`config.mk`:
```
export PLATFORM = asap7
export DESIGN_NAME = vram_arbiter_flat
export DESIGN_NICKNAME = d
export VERILOG_FILES = /design/src/rtl/vram_arbiter_if.sv /design/src/rtl/vram_arbiter.sv /design/src/flat_wrapper.sv
export SDC_FILE = /design/constraint.sdc
export NUM_CORES = 1
export LEC_CHECK = 0
export BUFFER_PORTS_ARGS = -buffer_cell BUFx4_ASAP7_75t_R
export CAP_MARGIN = 20
export CORE_MARGIN = 1
export CORE_UTILIZATION = 46
export CORNER = WC
export CTS_CLUSTER_DIAMETER = 50
export CTS_CLUSTER_SIZE = 14
export DETAILED_ROUTE_END_ITERATION = 10
export GPL_TIMING_DRIVEN = 0
export HOLD_SLACK_MARGIN = 6.0
export PLACE_DENSITY = 0.81
export SETUP_SLACK_MARGIN = 30.0
export SYNTH_ARGS = -nofsm -noshare
export SYNTH_HDL_FRONTEND = slang
export SYNTH_SLANG_ARGS = --single-unit
```
`constraint.sdc`:
```
# times in ps, capacitances in fF
create_clock -name clock -period 475 [get_ports clock]
set_input_delay 95 -clock clock [delete_from_list [all_inputs] [get_ports clock]]
set_output_delay 95 -clock clock [all_outputs]
set_load 0.5 [all_outputs]
```
`src/rtl/vram_arbiter_if.sv`:
```
// Requester and RAM-port signal bundle for vram_arbiter.
// The slave modport is the arbiter's view; master is the surrounding system's view.
interface vram_arbiter_if #(
  parameter int unsigned addr_width_g = 14
) ();
  logic                    vid_req;
  logic [addr_width_g-1:0] vid_addr;
  logic                    vid_ack;

  logic                    cpu_req;
  logic                    cpu_we;
  logic [addr_width_g-1:0] cpu_addr;
  logic [7:0]              cpu_wdata;
  logic                    cpu_ack;

  logic                    ldr_req;
  logic                    ldr_we;
  logic [addr_width_g-1:0] ldr_addr;
  logic [7:0]              ldr_wdata;
  logic                    ldr_ack;

  logic [7:0]              rdata;

  logic                    ram_enable;
  logic                    ram_wren;
  logic [addr_width_g-1:0] ram_address;
  logic [7:0]              ram_data;
  logic [7:0]              ram_q;

  modport slave (
    input  vid_req, vid_addr,
    output vid_ack,
    input  cpu_req, cpu_we, cpu_addr, cpu_wdata,
    output cpu_ack,
    input  ldr_req, ldr_we, ldr_addr, ldr_wdata,
    output ldr_ack,
    output rdata,
    output ram_enable, ram_wren, ram_address, ram_data,
    input  ram_q
  );

  modport master (
    output vid_req, vid_addr,
    input  vid_ack,
    output cpu_req, cpu_we, cpu_addr, cpu_wdata,
    input  cpu_ack,
    output ldr_req, ldr_we, ldr_addr, ldr_wdata,
    input  ldr_ack,
    input  rdata,
    input  ram_enable, ram_wren, ram_address, ram_data,
    output ram_q
  );
endinterface

```
`src/rtl/vram_arbiter.sv`:
```
// Shares one registered-read RAM port between video (fixed top priority) and a
// round-robin CPU/loader pair; one access may issue per cycle, acked one cycle later.
module vram_arbiter #(
  parameter int unsigned addr_width_g = 14
) (
  input logic           clock,
  input logic           reset,
  vram_arbiter_if.slave bus_io
);

  typedef enum logic {
    RrCpu,
    RrLdr
  } rr_e;

  typedef enum logic [1:0] {
    GntNone,
    GntVid,
    GntCpu,
    GntLdr
  } gnt_e;

  rr_e  rr_q, rr_d;
  gnt_e gnt;

  // One-hot {ldr, cpu, vid}: whose access occupies the RAM port this cycle.
  logic [2:0] issued_q, issued_d;
  logic [2:0] ack_q, ack_d;

  logic                    ram_enable_q, ram_enable_d;
  logic                    ram_wren_q, ram_wren_d;
  logic [addr_width_g-1:0] ram_address_q, ram_address_d;
  logic [7:0]              ram_data_q, ram_data_d;

  logic elig_vid, elig_cpu, elig_ldr;

  // A requester is masked during its issue cycle so a held req cannot issue
  // again into its own ack cycle.
  always_comb begin
    elig_vid = bus_io.vid_req & ~issued_q[0];
    elig_cpu = bus_io.cpu_req & ~issued_q[1];
    elig_ldr = bus_io.ldr_req & ~issued_q[2];

    gnt = GntNone;
    if (elig_vid) begin
      gnt = GntVid;
    end else if (elig_cpu && elig_ldr) begin
      gnt = (rr_q == RrCpu) ? GntCpu : GntLdr;
    end else if (elig_cpu) begin
      gnt = GntCpu;
    end else if (elig_ldr) begin
      gnt = GntLdr;
    end
  end

  always_comb begin
    rr_d          = rr_q;
    issued_d      = 3'b000;
    ack_d         = issued_q;
    ram_enable_d  = 1'b0;
    ram_wren_d    = 1'b0;
    ram_address_d = ram_address_q;
    ram_data_d    = ram_data_q;

    unique case (gnt)
      GntVid: begin
        ram_enable_d  = 1'b1;
        ram_address_d = bus_io.vid_addr;
        issued_d      = 3'b001;
      end
      GntCpu: begin
        ram_enable_d  = 1'b1;
        ram_wren_d    = bus_io.cpu_we;
        ram_address_d = bus_io.cpu_addr;
        ram_data_d    = bus_io.cpu_wdata;
        issued_d      = 3'b010;
        rr_d          = RrLdr;
      end
      GntLdr: begin
        ram_enable_d  = 1'b1;
        ram_wren_d    = bus_io.ldr_we;
        ram_address_d = bus_io.ldr_addr;
        ram_data_d    = bus_io.ldr_wdata;
        issued_d      = 3'b100;
        rr_d          = RrCpu;
      end
      default: begin
      end
    endcase
  end

  always_ff @(posedge clock) begin
    if (reset) begin
      rr_q          <= RrCpu;
      issued_q      <= 3'b000;
      ack_q         <= 3'b000;
      ram_enable_q  <= 1'b0;
      ram_wren_q    <= 1'b0;
      ram_address_q <= '0;
      ram_data_q    <= 8'h00;
    end else begin
      rr_q          <= rr_d;
      issued_q      <= issued_d;
      ack_q         <= ack_d;
      ram_enable_q  <= ram_enable_d;
      ram_wren_q    <= ram_wren_d;
      ram_address_q <= ram_address_d;
      ram_data_q    <= ram_data_d;
    end
  end

  assign bus_io.vid_ack     = ack_q[0];
  assign bus_io.cpu_ack     = ack_q[1];
  assign bus_io.ldr_ack     = ack_q[2];
  assign bus_io.rdata       = bus_io.ram_q;
  assign bus_io.ram_enable  = ram_enable_q;
  assign bus_io.ram_wren    = ram_wren_q;
  assign bus_io.ram_address = ram_address_q;
  assign bus_io.ram_data    = ram_data_q;

endmodule

```
`src/flat_wrapper.sv`:
```
// flat-port wrapper written by rule: the top's interface ports become plain ports
module vram_arbiter_flat 
#(
  parameter int unsigned addr_width_g = 14
)
  (clock, reset, bus_io_vid_req, bus_io_vid_addr, bus_io_vid_ack, bus_io_cpu_req, bus_io_cpu_we, bus_io_cpu_addr, bus_io_cpu_wdata, bus_io_cpu_ack, bus_io_ldr_req, bus_io_ldr_we, bus_io_ldr_addr, bus_io_ldr_wdata, bus_io_ldr_ack, bus_io_rdata, bus_io_ram_enable, bus_io_ram_wren, bus_io_ram_address, bus_io_ram_data, bus_io_ram_q);
  vram_arbiter_if #(.addr_width_g(addr_width_g)) bus_io_i ();
  input logic clock;
  input logic reset;
  input wire logic [$bits(bus_io_i.vid_req)-1:0] bus_io_vid_req;
  input wire logic [$bits(bus_io_i.vid_addr)-1:0] bus_io_vid_addr;
  output wire logic [$bits(bus_io_i.vid_ack)-1:0] bus_io_vid_ack;
  input wire logic [$bits(bus_io_i.cpu_req)-1:0] bus_io_cpu_req;
  input wire logic [$bits(bus_io_i.cpu_we)-1:0] bus_io_cpu_we;
  input wire logic [$bits(bus_io_i.cpu_addr)-1:0] bus_io_cpu_addr;
  input wire logic [$bits(bus_io_i.cpu_wdata)-1:0] bus_io_cpu_wdata;
  output wire logic [$bits(bus_io_i.cpu_ack)-1:0] bus_io_cpu_ack;
  input wire logic [$bits(bus_io_i.ldr_req)-1:0] bus_io_ldr_req;
  input wire logic [$bits(bus_io_i.ldr_we)-1:0] bus_io_ldr_we;
  input wire logic [$bits(bus_io_i.ldr_addr)-1:0] bus_io_ldr_addr;
  input wire logic [$bits(bus_io_i.ldr_wdata)-1:0] bus_io_ldr_wdata;
  output wire logic [$bits(bus_io_i.ldr_ack)-1:0] bus_io_ldr_ack;
  output wire logic [$bits(bus_io_i.rdata)-1:0] bus_io_rdata;
  output wire logic [$bits(bus_io_i.ram_enable)-1:0] bus_io_ram_enable;
  output wire logic [$bits(bus_io_i.ram_wren)-1:0] bus_io_ram_wren;
  output wire logic [$bits(bus_io_i.ram_address)-1:0] bus_io_ram_address;
  output wire logic [$bits(bus_io_i.ram_data)-1:0] bus_io_ram_data;
  input wire logic [$bits(bus_io_i.ram_q)-1:0] bus_io_ram_q;
  assign bus_io_i.vid_req = bus_io_vid_req;
  assign bus_io_i.vid_addr = bus_io_vid_addr;
  assign bus_io_vid_ack = bus_io_i.vid_ack;
  assign bus_io_i.cpu_req = bus_io_cpu_req;
  assign bus_io_i.cpu_we = bus_io_cpu_we;
  assign bus_io_i.cpu_addr = bus_io_cpu_addr;
  assign bus_io_i.cpu_wdata = bus_io_cpu_wdata;
  assign bus_io_cpu_ack = bus_io_i.cpu_ack;
  assign bus_io_i.ldr_req = bus_io_ldr_req;
  assign bus_io_i.ldr_we = bus_io_ldr_we;
  assign bus_io_i.ldr_addr = bus_io_ldr_addr;
  assign bus_io_i.ldr_wdata = bus_io_ldr_wdata;
  assign bus_io_ldr_ack = bus_io_i.ldr_ack;
  assign bus_io_rdata = bus_io_i.rdata;
  assign bus_io_ram_enable = bus_io_i.ram_enable;
  assign bus_io_ram_wren = bus_io_i.ram_wren;
  assign bus_io_ram_address = bus_io_i.ram_address;
  assign bus_io_ram_data = bus_io_i.ram_data;
  assign bus_io_i.ram_q = bus_io_ram_q;
  vram_arbiter #(.addr_width_g(addr_width_g)) u_core (.clock(clock), .reset(reset), .bus_io(bus_io_i));
endmodule
```
=== Word level (Yosys, flattened, before mapping) ===
Cells that the tools add are included.

* Equal/unequal tests: 3
* Mux-type cells: 11
* Bitwise operators: 6
* Reductions and logical operators: 4

{| class="wikitable"
|+ Operators with widths
! kind !! number
|-
| one-hot mux 14 bit (3 select lines) || 1
|-
| one-hot mux 8 bit (2 select lines) || 1
|-
| one-hot mux 3 bit (3 select lines) || 1
|-
| 2-to-1 mux 2 bit || 4
|-
| == test 2 bit (second input constant) || 2
|-
| one-hot mux 1 bit (2 select lines) || 2
|-
| bitwise AND 1 bit || 3
|-
| inverter 1 bit || 3
|-
| nonzero test 3 bit || 1
|-
| OR reduction 3 bit || 1
|-
| == test 2 x 1 -> 1 bit (second input constant) || 1
|-
| 2-to-1 mux 1 bit || 2
|-
| nonzero test 2 bit || 1
|-
| logical AND 1 bit || 1
|}

* Register bits: 31
* Bits of input ports: 73
* Output and inout bits: 35

=== Logic depth before layout (Yosys ltp) ===
Gate-level depths: netlist of run 1.

* Word-level depth: 9
* Depth in mapped cells: 7
* Mapped depth without buffers: 4

=== Worst setup path before layout of run 1 ===
Ideal clock, no wire load.

* Path kind: input to register
* Start point: in bus_io_vid_req
* End point: reg u_core.ram_address_q[12], in the netlist u_core.bus_io.ram_address[12]
* Library setup time: 27.3 ps
* Arrival time: 354.0 ps
* Setup slack: 93.7 ps
* Stages: 7
* Path through: BUFx6f > NAND2x2 > AND4x2 > BUFx6f > AO32x1 > OA211x2 > BUFx3

* Cells in the longest elaborated chain, start to end: 4

{| class="wikitable"
|+ Ends and longest elaborated chain
! item !! line !! source
|-
| start: declaration || flat_wrapper.sv:10 || <nowiki>input wire logic [$bits(bus_io_i.vid_req)-1:0] bus_io_vid_req;</nowiki>
|-
| bitwise AND 1 bit (*) || vram_arbiter.sv:40 || <nowiki>elig_vid = bus_io.vid_req & ~issued_q[0];</nowiki>
|-
| 2-to-1 mux 2 bit (*) || vram_arbiter.sv:45 || <nowiki>if (elig_vid) begin</nowiki>
|-
| == test 2 bit / == test 2 x 1 -> 1 bit (equally long branches) || vram_arbiter.sv:65 || <nowiki>unique case (gnt)</nowiki>
|-
| one-hot mux 14 bit (3 select lines) / nonzero test 3 bit (equally long branches) || n/a ||
|-
| end signal: assignment || vram_arbiter.sv:107 || <nowiki>ram_address_q <= ram_address_d;</nowiki>
|-
| end: declaration || vram_arbiter.sv:32 || <nowiki>logic [addr_width_g-1:0] ram_address_q, ram_address_d;</nowiki>
|}

Every way passes the cells marked *; elsewhere a longest branch is shown, timed or not.
A chain may end at the register's enable or synchronous reset.

=== Worst setup path after layout of run 1 ===
* Start point: reg u_core.issued_q[1], in the netlist u_core.ack_d[1]
* End point: reg u_core.ram_address_q[12], in the netlist u_core.bus_io.ram_address[12]

* Cells in the longest elaborated chain, start to end: 7

{| class="wikitable"
|+ Ends and longest elaborated chain
! item !! line !! source
|-
| start: declaration || vram_arbiter.sv:27 || <nowiki>logic [2:0] issued_q, issued_d;</nowiki>
|-
| start signal: assignment || vram_arbiter.sv:103 || <nowiki>issued_q <= issued_d;</nowiki>
|-
| inverter 1 bit (*) || vram_arbiter.sv:41 || <nowiki>elig_cpu = bus_io.cpu_req & ~issued_q[1];</nowiki>
|-
| bitwise AND 1 bit (*) || vram_arbiter.sv:41 ||
|-
| 2-to-1 mux 2 bit / logical AND 1 bit (equally long branches) || vram_arbiter.sv:49, vram_arbiter.sv:47 ||
|-
| 2-to-1 mux 2 bit (*) || vram_arbiter.sv:47 || <nowiki>end else if (elig_cpu && elig_ldr) begin</nowiki>
|-
| 2-to-1 mux 2 bit (*) || vram_arbiter.sv:45 ||
|-
| == test 2 bit / == test 2 x 1 -> 1 bit (equally long branches) || vram_arbiter.sv:65 ||
|-
| one-hot mux 14 bit (3 select lines) / nonzero test 3 bit (equally long branches) || n/a ||
|}

Marks and branches as above.

==> metrics.md, run 1 <==
| Metric | Value |
|---|---|
| Outcome | finished clean |
| GRT Resource Usage Total | 8.76% |
| CTS H-tree lvls | 2 |
| Type of origin of the critical path | flip-flop |
| Starting Density | 48.5% |
| Clock Latency Late Sink | 75 ps |
| CP arrival | 478 ps |
| Pwr dens | 4430 mW/mm2 |
| Worst-path clk slew | 47 ps |
| Post-route clock period utilization | 89.0% |
| Post-CTS Repair Setup Buffers | 0 |
| Fin nets | 379 |
| Final core utilization | 72.3% |
| Syn_nets | 275 |
| M2 usage | 18.3% |
| Final Hold Vio Count | 0 |
| Die W | 9.34 um |
| Post-route DRC violation count | 0 |
| Number of vias per cell | 6.16 |
| Io pins | 108 |
| Fin Setup TNS | 0 ps |
| Detailed Place HPWL | 489 um |
| Worst r2r dst | u_core.bus_io.ram_address[12] |
| DR pass1 iterations | 2 |
| Seq/Total Area, Yosys | 36.4% |
| Initial DRC count | 33 |
| Synth top area share | 36.4% |
| CP max FO | 10 |
| Grt peak-use layer | M2 |
| Source of the worst register-to-register timing path | u_core.ack_d[1] |
| R2R Setup Slk | 52 ps |
| Number of max-cap violations | 0 |
| Routed len/inst | 1.69 um |
| CTS Buf Count | 5 |
| HP Class | input pin to flip-flop |
| Mapped cell area | 24.8 um2 |
| Endpoint, Worst Hold | u_core.ack_q[0] |
| Clk buf depth | 2 |
| Crit end category | flip-flop |
| Hold path startpoint | reset |
| Count of cell types in the netlist | 26 |
| Grt ovf | 0 |
| Sink Count | 31 |
| ANT cells | 0 |
| Share of cells above drive strength 1 | 58.6% |
| Total power | 164 uW |
| Final wirelength | 605 um |
| Routability cong. | 0.522 |
| Most frequent cells in the layout | BUFx4, DFFHQNx1, INVx1 |
| Yosys warnings | 1 |
| RSZ-0062 raised after global routing | false |
| Post-CTS Resized | 0 |
| Syn_area_per_cell | 0.123 um2 |
| Clock Tree Root | BUFx2 |
| Commonest non-fill, non-tap cell in the layout | BUFx4 |
| Port-buffer cells | 97 |
| Synthesis-stage register bit count | 31 |
| M4 global-route usage | 4.97% |
| Worst hold margin | 49.5 ps |
| First-pass GRT wire length | 968 um |
| GR Util M3 | 15.4% |
| Gate count of the mapped netlist | 202 |
| Hold depth | 2 |
| Max Slew Vio Count | 0 |
| Headroom to the max-slew limit | 72.0% |
| Hold_buf cts | 0 |
| Crit Path Category | flip-flop to flip-flop |
| Clock Skews | 7.16 ps |
| Vias | 2211 |
| Area contributors post-synth | DFFHQNx1, OA211x2, AO21x1 |
| Non-filler instance count after layout | 359 |
| Die Area | 87.3 um2 |
| Fmax | 2370 MHz |
| Inst Count DP | 351 |
| Worst R2R Path Depth | 6 |
| Max VDD drop | 0.00125 V |
| Core region area | 51.2 um2 |
| Dominant cell type by area after synthesis | DFFHQNx1 |
| Die H | 9.34 um |
| Minimum clock period | 423 ps |
| Layout area overhead | 49.1% |
| CP startpoint | u_core.ack_d[1] |
| Final ANT Viol Nets | 0 |
| FP Rows | 26 |
| Setup violators final | 0 |
| Largest net degree at the start of global routing | 11 |
| Vias in the first global route | 2151 |
| Worst slew pin tran | 89.5 ps |
| Crit path required time | 530 ps |
| Leakage | 504 nW |
| CTS tree | built |
[critical path: stages (launching register included)]
cell,delay [ps]
DFFHQNx1,117
NAND3x1,60
AND4x2,82
BUFx6f,42
AO32x1,38
OA211x2,39
BUFx3,24
[kinds of logic after synthesis]
kind of cell    synth area share [%]
buf+inv                         17.7
compound gates                  28.1
simple gates                    17.7
flops                           36.4
[routing by layer]
metal	wire [um]	vias up
M7	0	-
M5	56	2
M6	0	0
M3	251	180
M4	76	73
M1	-	883
M2	221	1073
[through the flow]
stage	setup slack [ps]	instance area, um2
3_3_place_gp	49.0	36.2
6_report	52.3	37.0
5_1_grt	44.3	37.0
2_1_floorplan	93.7	24.8
3_5_place_dp	47.8	36.2
4_1_cts	57.4	37.0
[layout make-up]
| type | instances | area (um2) |
|---|---|---|
| inverter | 28 | 1.22 |
| multi-input combinational | 109 | 11.4 |
| sequential | 31 | 9.04 |
| buffer | 34 | 3.16 |
| clock buffer | 7 | 0.685 |
| timing repair buffer | 97 | 9.90 |
| clock inverter | 1 | 0.0729 |
| fill | 292 | 14.2 |
| tap | 52 | 1.52 |
[report_power, final]
group / internal [mW] / switching (mW)
Clock: 0.0189 / 0.0205
Sequential: 0.0674 / 0.00299
Combinational: 0.0358 / 0.0176
[sequential cells by signal, summed over array words and instances, names as in the netlist]
register,flops
u_core.bus_io.ram_address,14
u_core.bus_io.ram_wren,1
u_core.bus_io.ram_enable,1
u_core.bus_io.ram_data,8
u_core.ack_d,3
u_core.ack_q,3
u_core.rr_q,1
[worst max path at each step]
stage	to	slack [ps]	cells after the start
detailed placement	u_core.bus_io.ram_address[12]	48	7
floorplan	u_core.bus_io.ram_address[12]	94	7
global placement	u_core.bus_io.ram_address[12]	49	7
global route	u_core.bus_io.ram_address[12]	44	6
finish	u_core.bus_io.ram_address[12]	52	6
CTS	u_core.bus_io.ram_address[12]	57	6
[synthesized netlist by cell type]
| cell type | count |
|---|---|
| DFFHQNx1 | 31 |
| INVx1 | 28 |
| AO21x1 | 18 |
| NAND2x1 | 16 |
| OA211x2 | 15 |
| BUFx3 | 14 |
| BUFx2 | 13 |
| AND3x1 | 10 |
| AO32x1 | 10 |
| OA22x2 | 8 |
| AND2x2 | 6 |
| BUFx6f | 6 |
| NOR2x1 | 5 |
| OA21x2 | 5 |
| AND4x1 | 4 |
| AO22x1 | 3 |
| AND3x2 | 1 |
| AND4x2 | 1 |
| AO21x2 | 1 |
| AO22x2 | 1 |
| AOI211x1 | 1 |
| BUFx4f | 1 |
| NAND2x2 | 1 |
| NAND3x1 | 1 |
| NOR2x2 | 1 |
| OR2x2 | 1 |
Note: power is estimated with default switching activity, not from simulation.
==> run 2: changes to the inputs <==
--- a/config.mk
+++ b/config.mk
@@ -8,14 +8,14 @@
 export BUFFER_PORTS_ARGS = -buffer_cell BUFx4_ASAP7_75t_R
 export CAP_MARGIN = 20
 export CORE_MARGIN = 1
-export CORE_UTILIZATION = 46
+export CORE_UTILIZATION = 42
 export CORNER = WC
 export CTS_CLUSTER_DIAMETER = 50
-export CTS_CLUSTER_SIZE = 14
+export CTS_CLUSTER_SIZE = 12
 export DETAILED_ROUTE_END_ITERATION = 10
 export GPL_TIMING_DRIVEN = 0
 export HOLD_SLACK_MARGIN = 6.0
-export PLACE_DENSITY = 0.81
+export PLACE_DENSITY = 0.78
 export SETUP_SLACK_MARGIN = 30.0
 export SYNTH_ARGS = -nofsm -noshare
 export SYNTH_HDL_FRONTEND = slang
==> constraint.sdc (replaced) <==
# times in ps, capacitances in fF
create_clock -name clock -period 380 [get_ports clock]
set_input_delay 76 -clock clock [delete_from_list [all_inputs] [get_ports clock]]
set_output_delay 76 -clock clock [all_outputs]
set_load 0.5 [all_outputs]
==> run 2 against run 1 <==
Final area grew 7.2%. Count of clock-buffer cells in the layout is 1 lower. Global-route usage is 0.33 points lower. Worst setup slack got worse by 42 ps. Combinational power grew 42%. Register-to-register slack worse by 42 ps. Total power up 23%. Largest cell class unchanged.
==> metrics.md, run 2 (synthesis gave the netlist of run 1 again) <==
| Metric | Value |
|---|---|
| Clk buf depth | 2 (unchanged) |
| Final ANT Viol Nets | 0 (unchanged) |
| Worst path cell trace | AND2x2 > OA211x2 > BUFx6f > AO22x2 > OA211x2 > BUFx6f |
| Clock Latency Late Sink | 73 ps (-2 ps) |
| Headroom to the max-slew limit | 74.7% (+2.6 points) |
| Post-route DRC violation count | 0 (unchanged) |
| Starting Density | 43.1% (-5.4 points) |
| HP Class | input pin to flip-flop |
| Max Slew Vio Count | 0 (unchanged) |
| Final Hold Vio Count | 0 (unchanged) |
| Crit Path Category | flip-flop to flip-flop |
| Leakage | 564 nW (+12%) |
| Routed len/inst | 1.66 um (-1.6%) |
| CP max FO | 10 (unchanged) |
| Largest net degree at the start of global routing | 12 (+1) |
| Core region area | 57.6 um2 (+12%) |
| Routability cong. | 0.507 (-2.9%) |
| Io pins | 108 (unchanged) |
| Number of max-cap violations | 0 (unchanged) |
| Inst Count DP | 355 (+1.1%) |
| Sink Count | 31 (unchanged) |
| CP max-delay cell | DFFHQNx1 |
| Crit end category | flip-flop |
| DR pass1 iterations | 4 (+2) |
| Pre-CTS setup slack | -27.4 ps (-75.2 ps) |
| Post-route clock period utilization | 97.4% (+8.4 points) |
| Final wirelength | 635 um (+5.0%) |
| Setup violators final | 0 (unchanged) |
| Worst Slack Setup Final | 10.0 ps (-42.3 ps) |
| FP Rows | 28 (+7.7%) |
| Vias | 2308 (+4.4%) |
| Detailed Place HPWL | 494 um (+1.0%) |
| Grt ovf | 0 (unchanged) |
| Type of origin of the critical path | flip-flop |
| CP max stage delay | 106 ps (-11 ps) |
| Total power | 201 uW (+23%) |
| Clock Skews | 5.80 ps (-1.36 ps) |
| Non-filler instance count after layout | 383 (+6.7%) |
| Cell family with most CP delay | compound AO/OA/AOI/OAI gates |
| Die H | 9.69 um (+3.7%) |
| CTS tree | built |
| RSZ-0062 raised after global routing | true |
| Most frequent cells in the layout | BUFx4, DFFHQNx1, BUFx2 |
| Fin nets | 400 (+5.5%) |
| Fin Setup TNS | 0 ps (unchanged) |
| Layout area overhead | 59.8% |
| Final Instance Area | 39.6 um2 (+7.2%) |
| Worst-path clk slew | 42 ps (-5 ps) |
| CTS H-tree lvls | 2 (unchanged) |
| Max reg flops | 14 (unchanged) |
| Die W | 9.69 um (+3.7%) |
| CTS Buf Count | 5 (unchanged) |
| Vias in the first global route | 2342 (+8.9%) |
| Worst path bufs/invs | 2 (unchanged) |
| Worst slew pin tran | 81.1 ps (-8.42 ps) |
| Commonest non-fill, non-tap cell in the layout | BUFx4 |
| Die Area | 93.8 um2 (+7.5%) |
| CP arrival | 443 ps (-35 ps) |
| Fmax | 2700 MHz (+14%) |
| Share of cells above drive strength 1 | 62.1% (+3.4 points) |
| Initial DRC count | 11 (-67%) |
| Outcome | finished clean |
| Number of vias per cell | 6.03 (-2.2%) |
| GRT Resource Usage Total | 8.43% (-0.33 points) |
| Minimum clock period | 370 ps (-52.7 ps) |
| Crit path required time | 453 ps (-77 ps) |
| ANT cells | 0 (unchanged) |
| Clock Tree Root | BUFx2 |
| Port-buffer cells | 97 (unchanged) |
| Max VDD drop | 0.00151 V (+21%) |
| Pwr dens | 5080 mW/mm2 (+15%) |
| First-pass GRT wire length | 968 um (unchanged) |
| Post-DP Area | 36.6 um2 (+1.1%) |
## run 2: changes by cell type in the layout (fill, tap and decap cells not counted), sizes merged
cell  before  now
AO21      19   20
BUF      138  156
NOR2       6    7
## run 2: per-layer routing
layer | track usage (%) | up-vias | wire length (um)
M1 | - | 927 | -
M2 | 16.8 | 1119 | 215
M3 | 14.4 | 179 | 264
M4 | 3.87 | 81 | 70
M5 | 6.81 | 2 | 85
M6 | 0 | 0 | 0
M7 | 0 | - | 0
## run 2: stage by stage
stage,hold WS (ps),utilization (%)
3_5_place_dp,99.2,63.6
5_1_grt,35.1,68.9
3_3_place_gp,99.2,63.6
4_1_cts,39.5,68.0
6_report,40.4,68.9
2_1_floorplan,93.2,-
## run 2: final cells by class
class                   instances  area (um2)
clock buffers                   6       0.437
flip-flops and latches         31        9.04
repair buffers                116        11.7
multi-input cells             111        11.9
fillers                       316        17.9
plain buffers                  34        3.57
well taps                      56        1.63
clock inverters                 1      0.0729
inverters                      28        1.22
## run 2: where the power goes
group	internal, mW	leakage (nW)	switching [mW]
logic	0.0512	471	0.0246
registers	0.0843	86.1	0.00353
clock network	0.0134	6.72	0.0239
total	0.149	564	0.0521
## run 2: repair_timing
action | 4_1_cts | 5_1_grt
pin swaps | 15 | 5
setup buffers | 16 | 3
gates cloned | 1 | 1
gates resized for setup | 7 | 5
endpoints found under the setup margin | 24 | 24
hold buffers | 0 | 0
## run 2: worst paths after layout
path / from / end / slack (ps) / depth (start not counted)
min reg2reg: u_core.ack_d[2] / u_core.ack_q[2] / 102 / 2
max reg2reg: u_core.ack_d[1] / u_core.bus_io.ram_address[10] / 10 / 6
max: u_core.ack_d[1] / u_core.bus_io.ram_address[10] / 10 / 6
min: reset / u_core.ack_q[1] / 40 / 2
==> run 3: changes to the inputs <==
--- a/config.mk
+++ b/config.mk
@@ -8,14 +8,14 @@
 export BUFFER_PORTS_ARGS = -buffer_cell BUFx4_ASAP7_75t_R
 export CAP_MARGIN = 20
 export CORE_MARGIN = 1
-export CORE_UTILIZATION = 42
+export CORE_UTILIZATION = 46
 export CORNER = WC
 export CTS_CLUSTER_DIAMETER = 50
 export CTS_CLUSTER_SIZE = 12
 export DETAILED_ROUTE_END_ITERATION = 10
 export GPL_TIMING_DRIVEN = 0
 export HOLD_SLACK_MARGIN = 6.0
-export PLACE_DENSITY = 0.78
+export PLACE_DENSITY = 0.81
 export SETUP_SLACK_MARGIN = 30.0
 export SYNTH_ARGS = -nofsm -noshare
 export SYNTH_HDL_FRONTEND = slang
==> constraint.sdc (replaced) <==
# times in ps, capacitances in fF
create_clock -name clock -period 390 [get_ports clock]
set_input_delay 78 -clock clock [delete_from_list [all_inputs] [get_ports clock]]
set_output_delay 78 -clock clock [all_outputs]
set_load 0.5 [all_outputs]
==> run 3 against run 2 <==
Die area shrank 6.9%. Final area shrank 0.33%. Combinational power shrank 4.5%. Utilization grew 8.3 points. Sequential power shrank 2.5%. Clock skew grew 1.6 ps. Largest power group unchanged. Critical path type unchanged. Count of clock-buffer cells in the layout grew 1. Via count shrank 3.8%. Non-clock buffer count shrank 2. Critical endpoint unchanged. Maximum frequency is essentially flat. Cell count shrank 1.3%. Total power grew 2.7%.
==> metrics.md, run 3 (synthesis gave the netlist of run 1 again) <==
| Metric | Value |
|---|---|
| Outcome | finished clean |
| Final Hold Vio Count | 0 (unchanged) |
| CP max-delay cell | DFFHQNx1 |
| Worst slew pin tran | 82.5 ps (+1.37 ps) |
| Leakage | 561 nW (-0.57%) |
| Final wirelength | 643 um (+1.3%) |
| Die H | 9.34 um (-3.5%) |
| Crit path required time | 464 ps (+11 ps) |
| ANT cells | 0 (unchanged) |
| Total power | 207 uW (+2.7%) |
| Post-route DRC violation count | 0 (unchanged) |
| Starting Density | 48.5% (+5.4 points) |
| Die Area | 87.3 um2 (-6.9%) |
| Fin nets | 398 (-0.50%) |
| Hold_buf cts | 0 (unchanged) |
| Io pins | 108 (unchanged) |
| Clk buf depth | 2 (unchanged) |
| M4 WL post-DR | 63 um (-10%) |
| Commonest non-fill, non-tap cell in the layout | BUFx4 |
| Largest net degree at the start of global routing | 12 (unchanged) |
| Worst path cell trace | AND2x2 > OA211x2 > BUFx6f > AO22x2 > OA211x2 > BUFx6f |
| DR pass1 iterations | 4 (unchanged) |
| Initial DRC count | 42 (+31) |
| Number of vias per cell | 5.87 (-2.5%) |
| Fmax | 2700 MHz (about the same) |
| M2 Routed Length | 240 um (+12%) |
| Die W | 9.34 um (-3.5%) |
| Crit Path Category | flip-flop to flip-flop |
| CP arrival | 444 ps (about the same) |
| Clock Tree Root | BUFx2 |
| Most frequent cells in the layout | BUFx4, DFFHQNx1, INVx1 |
| CTS tree | built |
| Highest routed layer | M5 |
| Clock Latency Late Sink | 75 ps (+2 ps) |
| Post-DP Area | 36.4 um2 (-0.64%) |
| Setup violators final | 0 (unchanged) |
| HP Class | input pin to flip-flop |
| Clock Skews | 7.38 ps (+1.59 ps) |
| CTS Buf Count | 5 (unchanged) |
| Final ANT Viol Nets | 0 (unchanged) |
| Detailed Place HPWL | 487 um (-1.5%) |
| FP Rows | 26 (-7.1%) |
| Vias in the first global route | 2277 (-2.8%) |
| Vias | 2220 (-3.8%) |
| Routability cong. | 0.521 (+2.7%) |
| Max reg flops | 14 (unchanged) |
| Worst-path clk slew | 47 ps (+5 ps) |
| Grt ovf | 0 (unchanged) |
| Post-route clock period utilization | 94.8% (-2.5 points) |
| Port-buffer cells | 97 (unchanged) |
| Max VDD drop | 0.00177 V (+17%) |
| Core region area | 51.2 um2 (-11%) |
| CP max FO | 10 (unchanged) |
| Pwr dens | 5230 mW/mm2 (+3.0%) |
| WL M3 | 256 um (-3.0%) |
| Sink Count | 31 (unchanged) |
| Number of max-cap violations | 0 (unchanged) |
| RSZ-0062 raised after global routing | true |
| Layout area overhead | 59.2% |
| Type of origin of the critical path | flip-flop |
| CP max stage delay | 106 ps (about the same) |
| Crit end category | flip-flop |
| First-pass GRT wire length | 991 um (+2.4%) |
| Minimum clock period | 370 ps (-0.103 ps) |
| Fin Setup TNS | 0 ps (unchanged) |
| Share of cells above drive strength 1 | 61.3% (-0.73 points) |
| Max Slew Vio Count | 0 (unchanged) |
| Final Instance Area | 39.5 um2 (-0.33%) |
| GRT Resource Usage Total | 8.99% (+0.56 points) |
| CTS H-tree lvls | 2 (unchanged) |
| Headroom to the max-slew limit | 74.2% (-0.43 points) |
| Routed len/inst | 1.70 um (+2.6%) |
## run 3: area by class of cell
type,instances,area [um2]
buffer,34,3.56
clock buffer,7,0.685
clock inverter,1,0.0729
fill,272,11.7
inverter,28,1.22
multi-input combinational,111,11.8
sequential,31,9.04
tap,52,1.52
timing repair buffer,114,11.6
## run 3: worst paths after layout
path	startpoint	endpoint	slack [ps]	depth (start not counted)
worst min-delay path	reset	u_core.ack_q[2]	41	2
worst min register to register	u_core.rr_q	u_core.rr_q	100	1
worst max register to register	u_core.ack_d[1]	u_core.bus_io.ram_address[10]	20	6
worst max-delay path	u_core.ack_d[1]	u_core.bus_io.ram_address[10]	20	6
## run 3: where the power goes
part           internal [mW]  switching (mW)  total [mW]
Sequential            0.0821         0.00359      0.0857
Clock                 0.0231          0.0251      0.0482
Combinational         0.0488          0.0237      0.0729
## run 3: routing by layer
layer / GRT usage, % / vias to the layer above
M1: - / 924
M2: 18.6 / 1065
M3: 15.0 / 164
M4: 3.75 / 67
M5: 7.54 / 0
M6: 0 / 0
M7: 0 / -
## run 3: repair_timing
action                                  CTS  global route
resized for setup                         4             6
gates cloned                              1             1
setup buffers                            12             5
endpoints found under the setup margin   24            24
pin swaps                                12             2
hold endpoints to repair                  0             0
## run 3: through the flow
step / std cells / setup WS (ps) / hold WS [ps] / util, %
after detailed placement: 351 / -22.0 / 98.3 / 71.1
after floorplan: 202 / 9.14 / 93.2 / -
final: 378 / 20.1 / 40.7 / 77.2
after CTS: 372 / 21.3 / 38.5 / 75.4
after global routing: 378 / 11.3 / 36.9 / 77.2
after global placement: 351 / -21.2 / 99.0 / 71.1
## run 3: worst max-delay path: cells and delay by family, from the launching register on
kind                   cells  cell delay, ps
AOI/OAI and AO/OA          3             153
buffers and inverters      2              66
DFF                        1             106
and+or+nand+nor            1              43
